<file path="src/rtl/adder_pkg.sv">
// Shared constants and vector types for the registered ripple-carry adder.
// Optional macro OVERFLOW_FLAG_EN is consumed by the top level only.
package adder_pkg;

  localparam int ADDER_WIDTH = 4;

  typedef logic [ADDER_WIDTH-1:0] operand_t;
  typedef logic [ADDER_WIDTH:0]   result_t;

endpackage : adder_pkg

</file>
<file path="src/rtl/full_adder_1bit.sv">
// Single-bit full-adder cell in dataflow style; one link of the ripple chain.
module full_adder_1bit (
  input  logic a,
  input  logic b,
  input  logic cin,
  output logic s,
  output logic cout
);

  logic prop_s;

  assign prop_s = a ^ b;
  assign s      = prop_s ^ cin;
  assign cout   = (a & b) | (cin & prop_s);

endmodule : full_adder_1bit

</file>
<file path="src/rtl/ripple_adder_4bit.sv">
// Registered ripple-carry adder: {carry_out, sum} = a + b + carry_in, one-cycle latency.
// Define OVERFLOW_FLAG_EN to add a registered two's-complement overflow output.
module ripple_adder_4bit #(
  parameter int WIDTH = adder_pkg::ADDER_WIDTH
) (
  input  logic             clk,
  input  logic             rst,
  input  logic             in_valid,
  input  logic [WIDTH-1:0] a,
  input  logic [WIDTH-1:0] b,
  input  logic             carry_in,
  output logic             out_valid,
  output logic [WIDTH-1:0] sum,
`ifdef OVERFLOW_FLAG_EN
  output logic             overflow,
`endif
  output logic             carry_out
);

  import adder_pkg::*;

  logic [WIDTH:0]   c_s;
  logic [WIDTH-1:0] s_s;
  logic [WIDTH-1:0] sum_r;
  logic             carry_r;
  logic             valid_r;

  assign c_s[0] = carry_in;

  for (genvar i = 0; i < WIDTH; i++) begin : g_chain
    full_adder_1bit u_fa (
      .a    (a[i]),
      .b    (b[i]),
      .cin  (c_s[i]),
      .s    (s_s[i]),
      .cout (c_s[i+1])
    );
  end

  // Result registers load only on in_valid, so unsampled inputs never reach outputs.
  always_ff @(posedge clk or posedge rst) begin
    if (rst) begin
      sum_r   <= {WIDTH{1'b0}};
      carry_r <= 1'b0;
    end else if (in_valid) begin
      sum_r   <= s_s;
      carry_r <= c_s[WIDTH];
    end else begin
      sum_r   <= sum_r;
      carry_r <= carry_r;
    end
  end

  // Valid flag marks the cycle a fresh result appears.
  always_ff @(posedge clk or posedge rst) begin
    if (rst) begin
      valid_r <= 1'b0;
    end else if (in_valid) begin
      valid_r <= 1'b1;
    end else begin
      valid_r <= 1'b0;
    end
  end

`ifdef OVERFLOW_FLAG_EN
  logic ovf_r;

  // Signed overflow: carries into and out of the MSB disagree.
  always_ff @(posedge clk or posedge rst) begin
    if (rst) begin
      ovf_r <= 1'b0;
    end else if (in_valid) begin
      ovf_r <= c_s[WIDTH] ^ c_s[WIDTH-1];
    end else begin
      ovf_r <= ovf_r;
    end
  end

  assign overflow = ovf_r;
`endif

  assign sum       = sum_r;
  assign carry_out = carry_r;
  assign out_valid = valid_r;

endmodule : ripple_adder_4bit

</file>
<file path="config.mk">
export PLATFORM = asap7
export DESIGN_NAME = ripple_adder_4bit
export DESIGN_NICKNAME = d
export VERILOG_FILES = /design/src/rtl/adder_pkg.sv /design/src/rtl/full_adder_1bit.sv /design/src/rtl/ripple_adder_4bit.sv
export SDC_FILE = /design/constraint.sdc
export NUM_CORES = 1
export LEC_CHECK = 0
export CORE_AREA = 2 2 6.1 6.3
export CORNER = BC
export CTS_CLUSTER_SIZE = 40
export DETAILED_ROUTE_END_ITERATION = 6
export DIE_AREA = 0 0 8.1 8.3
export DONT_BUFFER_PORTS = 1
export PLACE_DENSITY = 0.54
export SLEW_MARGIN = 20
export SYNTH_ARGS = -nofsm -noshare
export SYNTH_HDL_FRONTEND = slang
export SYNTH_SLANG_ARGS = --single-unit
</file>
<file path="constraint.sdc">
# times in ps, capacitances in fF
create_clock -name clk -period 320 [get_ports clk]
set_clock_uncertainty 20 [all_clocks]
set_input_delay 16 -clock clk [delete_from_list [all_inputs] [get_ports clk]]
set_output_delay 16 -clock clk [all_outputs]
set_load 1 [all_outputs]
</file>
==> impl_metrics.env, run 1 <==
export IMPL_grt_pass1_vias=428
export IMPL_ios=18
export IMPL_grt_start_max_net_pins=12
export IMPL_drive_gt1_frac=0.5231
export IMPL_numPortBuffers=0
export IMPL_max_slew_margin=0.8936
export IMPL_fp_dieW_um=8.100
export IMPL_utilization=0.4775
export IMPL_ir_worst_vdd_uv=2096
export IMPL_vias=365
export IMPL_n_antenna_cell=0
export IMPL_synthCells=32
export IMPL_worst_setup_path_type="primary input to register"
export IMPL_clock_sinks=6
export IMPL_avgSynthCellArea_um2=0.1458
export IMPL_core_um2=16.18
export IMPL_hold_path_class="primary input to async pin"
export IMPL_rr_endpoint="sum[0]$_DFFE_PP0P_"
export IMPL_synth_top_flop_cell="DFFASRHQNx1"
export IMPL_ant_nets=0
export IMPL_root_buffer="BUFx2"
export IMPL_status="completed"
export IMPL_p_per_area_nw_per_um2=11040
export IMPL_ys_ff_latch=6
export IMPL_clk_pin_slew_ps=9
export IMPL_fin_cells=95
export IMPL_mappedNetlistArea_um2=4.666
export IMPL_syn_to_final_growth_pct=65.61
export IMPL_path_max_fanout=1
export IMPL_crit_required_ps=312
export IMPL_cts_tree="done"
export IMPL_gp_congestion=0.4969
export IMPL_yosys_area_top_type_share=0.4875
export IMPL_vias_per_cell=3.842
export IMPL_finalSetupViolCount=0
export IMPL_yosys_warnings=1
export IMPL_synth_common_cells="INVx1, DFFASRHQNx1, NAND2x1, OA21x2, FAx1"
export IMPL_h_tree_depth=1
export IMPL_drt_iter0_markers=1
export IMPL_clock_path_buffers=2
export IMPL_setup_tns_ps=0
export IMPL_stdcell_area_um2=7.727
export IMPL_crit_chain="BUFx2 > FAx1 > INVx1 > FAx1 > INVx1 > FAx1 > INVx1 > FAx1 > BUFx2 > NAND2x1 > BUFx2 > OA21x2 > BUFx2"
export IMPL_rrSetupSlack_ps=207
export IMPL_critical_path_buf_inv_count=7
export IMPL_slowest_stage="FAx1"
export IMPL_p_leak_nw=3.564
export IMPL_hpwl_um=85.10
export IMPL_ys_seq_area_frac=0.4875
export IMPL_async_reset_ff_frac=1.000
export IMPL_rsz0062_at_grt="no"
export IMPL_worst_pin_slew_ps=34.06
export IMPL_start_util=0.2883
export IMPL_ys_top_cells_by_area="DFFASRHQNx1, FAx1, OA21x2, INVx1, NAND2x1"
export IMPL_fin_crit_sh=0.6752
export IMPL_pre_cts_ws_ps=122.1
export IMPL_crit_path_end_kind="register"
export IMPL_die_h_um=8.300
export IMPL_reg2regPathDepth=3
export IMPL_max_cap_violations=0
export IMPL_num_rows=15
export IMPL_grt_ovfl_total=0
export IMPL_critPathArrivalTime_ps=208
export IMPL_yosys_area_top_type="DFFASRHQNx1"
export IMPL_routed_wl_um=110
export IMPL_finalHoldViolCount=0
export IMPL_crit_family="buffers and inverters"
export IMPL_cts_setup_buffers=0
export IMPL_worstReg2RegStart="sum[0]$_DFFE_PP0P_"
export IMPL_period_needed_ps=216.1
export IMPL_track_usage=0.02278
export IMPL_grt_pass1_wl_um=185
export IMPL_cp_start_kind="primary input"
export IMPL_post_place_cells=66
export IMPL_fin_nets=83
export IMPL_clock_latency_ps=26
export IMPL_post_route_drc_count=0
export IMPL_synth_cell_types=7
export IMPL_drtPass1Iterations=2
export IMPL_fin_ws_ps=103.9
export IMPL_postPlaceCellArea_um2=5.613
export IMPL_numCtsBuffers=3
export IMPL_slew_violations=0
export IMPL_fmax_mhz=4629
export IMPL_yosysMostFrequentCell="INVx1"
export IMPL_dieArea_um2=67.23
export IMPL_wire_per_inst_um=1.158
export IMPL_slowest_delay_ps=31
[sequential cells by signal, indices dropped and copies added (netlist names)]
| register | count |
|---|---|
| sum | 4 |
| out_valid | 1 |
| carry_out | 1 |
[worst register-to-register path, stage delays in order, from the launching register on]
cell and delay (ps):
DFFASRHQNx1 39, INVx1 12, OA21x2 17, BUFx2 12
[power by group]
group | total (mW) | switching, mW | internal [mW]
registers | 0.0312 | 0.00120 | 0.0300
logic | 0.0322 | 0.0139 | 0.0183
clock network | 0.0220 | 0.00954 | 0.0124
total | 0.0853 | 0.0247 | 0.0607
[area by class of cell]
| cell class | count | area (um2) |
|---|---|---|
| Fill cell | 78 | 8.456 |
| Clock buffer | 3 | 0.2187 |
| Timing Repair Buffer | 26 | 1.895 |
| Inverter | 10 | 0.4374 |
| Tap cell | 30 | 0.8748 |
| Tie cell | 6 | 0.2624 |
| Sequential cell | 6 | 2.274 |
| Multi-Input combinational cell | 14 | 1.764 |
[worst max-delay path by stage]
stage / end / depth (start not counted) / from / slack (ps)
after floorplan: sum[3]$_DFFE_PP0P_ / 9 / b[0] / 130
final: sum[3]$_DFFE_PP0P_ / 13 / carry_in / 104
after global routing: sum[3]$_DFFE_PP0P_ / 13 / carry_in / 96
after CTS: sum[3]$_DFFE_PP0P_ / 13 / carry_in / 104
after detailed placement: sum[3]$_DFFE_PP0P_ / 9 / b[0] / 122
after global placement: sum[3]$_DFFE_PP0P_ / 9 / b[0] / 125
[kinds of logic after synthesis]
family	count (synthesis)	share of synthesized area
DFF	6	0.4875
other	1	0.009375
buffers and inverters	11	0.1250
and+or+nand+nor	5	0.09375
AOI/OAI and AO/OA	5	0.1094
adders and majority gates	4	0.1750
[placed cells by master (no fill, tap or decap), drive strengths merged]
cell type,n
BUF,29
INV,10
DFFASRHQN,6
TIEHI,6
NAND2,5
OA21,5
FA,4
[per-layer routing]
metal	wire length [um]	track usage	vias to the layer above
M1	-	-	141
M2	34	0.03385	187
M3	47	0.04318	28
M4	17	0.01440	9
M5	10	0.02240	0
M6	0	0	0
M7	0	0	-
[through the flow]
step                power, mW  hold WS, ps
finish                0.08532        5.730
global route          0.08863        6.610
CTS                   0.08574        5.355
detailed placement    0.04889       -13.03
global placement      0.04860       -13.06
floorplan             0.04834       -13.97
[repair_timing]
action	4_1_cts	5_1_grt
hold buffers	26	0
endpoints found under the setup margin	0	0
resized for setup	0	0
hold endpoints to repair	12	0
(Power assumes the default switching activity.)
==> inputs of run 2 (changes only) <==
--- a/config.mk
+++ b/config.mk
@@ -5,13 +5,15 @@
 export SDC_FILE = /design/constraint.sdc
 export NUM_CORES = 1
 export LEC_CHECK = 0
-export CORE_AREA = 2 2 6.1 6.3
+export ABC_AREA = 1
+export CORE_ASPECT_RATIO = 1.25
+export CORE_MARGIN = 2
+export CORE_UTILIZATION = 31
 export CORNER = BC
 export CTS_CLUSTER_SIZE = 40
 export DETAILED_ROUTE_END_ITERATION = 6
-export DIE_AREA = 0 0 8.1 8.3
 export DONT_BUFFER_PORTS = 1
-export PLACE_DENSITY = 0.54
+export PLACE_DENSITY = 0.57
 export SLEW_MARGIN = 20
 export SYNTH_ARGS = -nofsm -noshare
 export SYNTH_HDL_FRONTEND = slang
==> constraint.sdc (replaced) <==
# times in ps, capacitances in fF
create_clock -name clk -period 200 [get_ports clk]
set_clock_uncertainty 20 [all_clocks]
set_input_delay 10 -clock clk [delete_from_list [all_inputs] [get_ports clk]]
set_output_delay 10 -clock clk [all_outputs]
set_load 1 [all_outputs]
==> impl_metrics.env, run 2 <==
export IMPL_drt_m2_wl_um=28
export IMPL_largest_register_ffs=4
export IMPL_hpwl_um=90.50
export IMPL_layout_common_cells="BUFx2, INVx1, NAND2x2, DFFASRHQNx1, TIEHIx1"
export IMPL_clock_sinks=6
export IMPL_yosys_area_top_type_share=0.3619
export IMPL_clock_path_buffers=2
export IMPL_finalHoldViolCount=1
export IMPL_path_max_fanout=1
export IMPL_max_cap_violations=0
export IMPL_p_per_area_nw_per_um2=16010
export IMPL_grt_pass1_wl_um=184
export IMPL_post_route_drc_count=0
export IMPL_max_slew_margin=0.8583
export IMPL_routed_wl_um=107
export IMPL_dieArea_um2=72.50
export IMPL_gp_congestion=0.4822
export IMPL_ant_nets=0
export IMPL_yosys_warnings=1
export IMPL_crit_required_ps=201
export IMPL_h_tree_depth=1
export IMPL_ys_ff_latch=6
export IMPL_fmax_mhz=5201
export IMPL_vias_per_cell=3.446
export IMPL_period_needed_ps=192.3
export IMPL_track_usage=0.02131
export IMPL_synth_cell_types=9
export IMPL_vias=386
export IMPL_async_reset_ff_frac=1.000
export IMPL_numPortBuffers=0
export IMPL_finalSetupViolCount=0
export IMPL_slew_violations=0
export IMPL_cts_tree="done"
export IMPL_post_place_cells=83
export IMPL_mostFrequentLayoutCell="BUFx2"
export IMPL_grt_start_max_net_pins=8
export IMPL_ys_top_cells_by_area="DFFASRHQNx1, NAND2x2, FAx1, INVx1, NAND2x1"
export IMPL_violations="hold timing"
export IMPL_root_buffer="BUFx2"
export IMPL_drive_gt1_frac=0.5921
export IMPL_setup_tns_ps=0
export IMPL_core_um2=19.16
export IMPL_worstSetupStartpoint="carry_in"
export IMPL_worst_setup_path_type="primary input to register"
export IMPL_wl_m3_um=48
export IMPL_mappedNetlistArea_um2=6.284
export IMPL_die_h_um=9.033
export IMPL_fin_ws_ps=7.717
export IMPL_p_leak_nw=5.004
export IMPL_crit_path_end_kind="register"
export IMPL_synth_top_flop_cell="DFFASRHQNx1"
export IMPL_start_util=0.3280
export IMPL_ios=18
export IMPL_yosys_area_top_type="DFFASRHQNx1"
export IMPL_holdCritStartpoint="b[3]"
export IMPL_numCtsBuffers=3
export IMPL_hold_path_class="primary input to register"
export IMPL_worstReg2RegStart="sum[3]$_DFFE_PP0P_"
export IMPL_cp_start_kind="primary input"
export IMPL_synth_common_cells="INVx1, NAND2x2, DFFASRHQNx1, INVx3, NAND2x1"
export IMPL_syn_to_final_growth_pct=50.81
export IMPL_fin_nets=94
export IMPL_synthCells=43
export IMPL_worst_pin_slew_ps=45.36
export IMPL_utilization=0.4947
export IMPL_grt_pass1_vias=411
export IMPL_status="complete, but fails checks"
export IMPL_hold_ws_ps=-2.614
export IMPL_clock_latency_ps=26
export IMPL_n_antenna_cell=0
export IMPL_wire_per_inst_um=0.9554
export IMPL_drt_iter0_markers=5
export IMPL_critPathArrivalTime_ps=194
export IMPL_rsz0062_at_grt="no"
export IMPL_avgSynthCellArea_um2=0.1461
export IMPL_fp_dieW_um=8.026
export IMPL_clk_pin_slew_ps=9
export IMPL_ir_worst_vdd_uv=3209
export IMPL_total_power_mw=0.1517
export IMPL_m4_length_um=20
export IMPL_pre_cts_ws_ps=12.81
export IMPL_fin_crit_sh=0.9614
export IMPL_drtPass1Iterations=2
export IMPL_num_rows=18
export IMPL_ys_seq_area_frac=0.3619
export IMPL_grt_ovfl_total=0
export IMPL_fin_cells=112
==> run 2: path summary, 6_finish.rpt <==
| path | slack (ps) | depth (start not counted) | endpoint |
|---|---|---|---|
| worst max-delay path | 8 | 14 | carry_out$_DFFE_PP0P_ |
| worst min-delay path | -3 | 5 | sum[3]$_DFFE_PP0P_ |
| worst max register to register | 96 | 3 | sum[3]$_DFFE_PP0P_ |
| worst min register to register | 30 | 3 | sum[2]$_DFFE_PP0P_ |
| max in group asynchronous | 137 | 6 | carry_out$_DFFE_PP0P_ |
| min in group asynchronous | 10 | 6 | sum[0]$_DFFE_PP0P_ |
==> run 2: cell families after synthesis <==
family,share of synthesized area
buf+inv,0.1995
simple gates,0.3016
flops,0.3619
fa+ha+maj,0.1299
other cells,0.006961
==> run 2: layout make-up <==
cell class	count	area, um2
inverters	16	0.9914
multi-input cells	19	2.712
fillers	104	9.681
tie cells	6	0.2624
flip-flops and latches	6	2.274
well taps	36	1.050
repair buffers	26	1.968
clock buffers	3	0.2187
==> run 2: per-layer routing <==
| metal | up-vias | part of all wire | GRT usage |
|---|---|---|---|
| M1 | 163 | - | - |
| M2 | 189 | 0.26 | 0.03115 |
| M3 | 25 | 0.45 | 0.03802 |
| M5 | 0 | 0.093 | 0.02336 |
| M7 | - | 0 | 0 |
| M4 | 9 | 0.19 | 0.01493 |
| M6 | 0 | 0 | 0 |
==> run 2: metrics by stage <==
step	hold WS (ps)	instance area (um2)
after floorplan	-19.97	6.503
after global placement	-19.00	7.290
after CTS	6.217	9.477
final	-2.614	9.477
after global routing	0.1745	9.477
after detailed placement	-19.12	7.290
==> run 2: critical path: stages <==
cell and delay [ps]:
BUFx4f 11, FAx1 15, INVx1 13, FAx1 19, INVx1 14, FAx1 20, INVx1 13, FAx1 17
BUFx2 17, INVx1 5, BUFx3 12, NAND2x1 6, BUFx3 16, NAND2x2 5
==> run 2: power breakdown <==
group          internal [mW]  total [mW]  switching, mW
Combinational         0.0313      0.0659         0.0346
Clock                 0.0199      0.0355         0.0156
Sequential            0.0456      0.0504        0.00480
==> run 2: repair_timing <==
| action | 4_1_cts | 5_1_grt |
|---|---|---|
| resized for setup | 0 | 4 |
| setup buffers | 0 | 0 |
| setup endpoints to repair | 0 | 1 |
| hold buffers | 27 | 1 |
| endpoints found under the hold margin | 12 | 1 |
==> inputs of run 3 (changes only) <==
==> constraint.sdc (replaced) <==
# times in ps, capacitances in fF
create_clock -name clk -period 200 [get_ports clk]
set_clock_uncertainty 20 [all_clocks]
set_input_delay 40 -clock clk [delete_from_list [all_inputs] [get_ports clk]]
set_output_delay 40 -clock clk [all_outputs]
set_load 1 [all_outputs]
==> impl_metrics.env, run 3 (synthesized netlist as in run 2, its figures left out) <==
export IMPL_status="completed"
export IMPL_hpwl_um=89.10
export IMPL_fin_ws_ps=11.27
export IMPL_fp_dieW_um=8.026
export IMPL_period_needed_ps=188.7
export IMPL_numCtsBuffers=3
export IMPL_h_tree_depth=1
export IMPL_numPortBuffers=0
export IMPL_utilization=0.4110
export IMPL_rr_endpoint="sum[0]$_DFFE_PP0P_"
export IMPL_grt_start_max_net_pins=7
export IMPL_p_per_area_nw_per_um2=16750
export IMPL_switching_share=0.3743
export IMPL_ant_nets=0
export IMPL_fmax_mhz=5298
export IMPL_dieArea_um2=72.50
export IMPL_clock_sinks=6
export IMPL_slowest_delay_ps=29
export IMPL_worstReg2RegStart="sum[0]$_DFFE_PP0P_"
export IMPL_die_h_um=9.033
export IMPL_max_slew_margin=0.9187
export IMPL_clock_path_buffers=2
export IMPL_total_power_mw=0.1319
export IMPL_reg2regPathDepth=3
export IMPL_root_buffer="BUFx2"
export IMPL_slowest_stage="FAx1"
export IMPL_worst_pin_slew_ps=26.00
export IMPL_crit_cells=10
export IMPL_cts_tree="done"
export IMPL_critPathArrivalTime_ps=181
export IMPL_p_clk_frac=0.269
export IMPL_crit_required_ps=192
export IMPL_grt_pass1_wl_um=147
export IMPL_cts_resized_gates=0
export IMPL_largest_register_ffs=4
export IMPL_grt_pass1_vias=330
export IMPL_cp_start_kind="primary input"
export IMPL_start_util=0.3280
export IMPL_worst_setup_path_type="primary input to register"
export IMPL_cts_setup_buffers=0
export IMPL_fin_nets=73
export IMPL_grt_ovfl_total=0
export IMPL_layout_common_cells="INVx1, NAND2x2, BUFx2, DFFASRHQNx1, TIEHIx1"
export IMPL_gp_congestion=0.4820
export IMPL_n_antenna_cell=0
export IMPL_holdBufCountCts=4
export IMPL_syn_to_final_growth_pct=25.29
export IMPL_drt_iter0_markers=10
export IMPL_rrSetupSlack_ps=97
export IMPL_crit_chain="FAx1 > INVx1 > FAx1 > INVx1 > FAx1 > INVx1 > FAx1 > INVx1 > NAND2x1 > NAND2x2"
export IMPL_ios=18
export IMPL_postPlaceCellArea_um2=7.290
export IMPL_drtPass1Iterations=2
export IMPL_crit_path_end_kind="register"
export IMPL_path_max_fanout=1
export IMPL_setup_worst_path_end="sum[3]$_DFFE_PP0P_"
export IMPL_wire_per_inst_um=0.9890
export IMPL_ir_worst_vdd_uv=2558
export IMPL_crit_family="adder cells"
export IMPL_hold_path_class="primary input to async pin"
export IMPL_routed_wl_um=90
export IMPL_critical_path_buf_inv_count=4
export IMPL_post_route_drc_count=0
export IMPL_comb_power_share=0.349
export IMPL_fin_crit_sh=0.9437
export IMPL_finalHoldViolCount=0
export IMPL_finalSetupViolCount=0
export IMPL_slew_violations=0
export IMPL_vias_per_cell=3.319
export IMPL_clock_latency_ps=27
export IMPL_p_sw_mw=0.04937
export IMPL_p_int_mw=0.08253
export IMPL_p_leak_nw=3.914
export IMPL_vias=302
export IMPL_seq_power_share=0.382
export IMPL_drive_gt1_frac=0.4364
export IMPL_stdcell_area_um2=7.873
export IMPL_rsz0062_at_grt="no"
export IMPL_core_um2=19.16
export IMPL_worstSetupStartpoint="b[0]"
export IMPL_clk_pin_slew_ps=9
export IMPL_track_usage=0.01839
export IMPL_max_cap_violations=0
export IMPL_pre_cts_ws_ps=-16.80
export IMPL_num_rows=18
run 3: changes by cell type in the layout (fill, tap and decap cells not counted), sizes merged:
cell / before / now
BUF: 29 / 8
run 3: power groups by stage:
stage	clock network, mW	registers, mW	logic, mW
floorplan	0	0.0510	0.0439
global placement	0	0.0510	0.0429
detailed placement	0	0.0511	0.0431
CTS	0.0359	0.0505	0.0468
global route	0.0385	0.0507	0.0492
finish	0.0355	0.0504	0.0460
run 3: per-stage QoR:
stage	cells	setup TNS [ps]	hold slack, ps
floorplan	48	-11.97	10.03
global placement	83	-16.15	10.95
detailed placement	83	-16.80	11.19
CTS	90	0	0.6211
global route	91	0	3.260
finish	91	0	4.694
run 3: worst min-delay path by stage:
stage | to | slack [ps]
floorplan | out_valid$_DFF_PP0_ | 10
global placement | out_valid$_DFF_PP0_ | 11
detailed placement | out_valid$_DFF_PP0_ | 11
CTS | out_valid$_DFF_PP0_ | 0.6
global route | sum[0]$_DFFE_PP0P_ | 3
finish | sum[0]$_DFFE_PP0P_ | 5
run 3: layout make-up:
| type | count | area (um2) |
|---|---|---|
| tie | 6 | 0.2624 |
| tap | 36 | 1.050 |
| sequential | 6 | 2.274 |
| inverter | 16 | 0.9914 |
| timing repair buffer | 5 | 0.3645 |
| multi-input combinational | 19 | 2.712 |
| fill | 106 | 11.28 |
| clock buffer | 3 | 0.2187 |
run 3: routing by layer:
layer / vias to the layer above / routed length (um) / track usage
M6: 0 / 0 / 0
M3: 23 / 38 / 0.02928
M2: 145 / 24 / 0.02392
M4: 13 / 15 / 0.01493
M1: 121 / - / -
M7: - / 0 / 0
M5: 0 / 12 / 0.02629
run 3: worst register-to-register path: stages (launching register included):
cell and delay, ps:
DFFASRHQNx1 44, INVx3 11, NAND2x2 8, NAND2x2 7
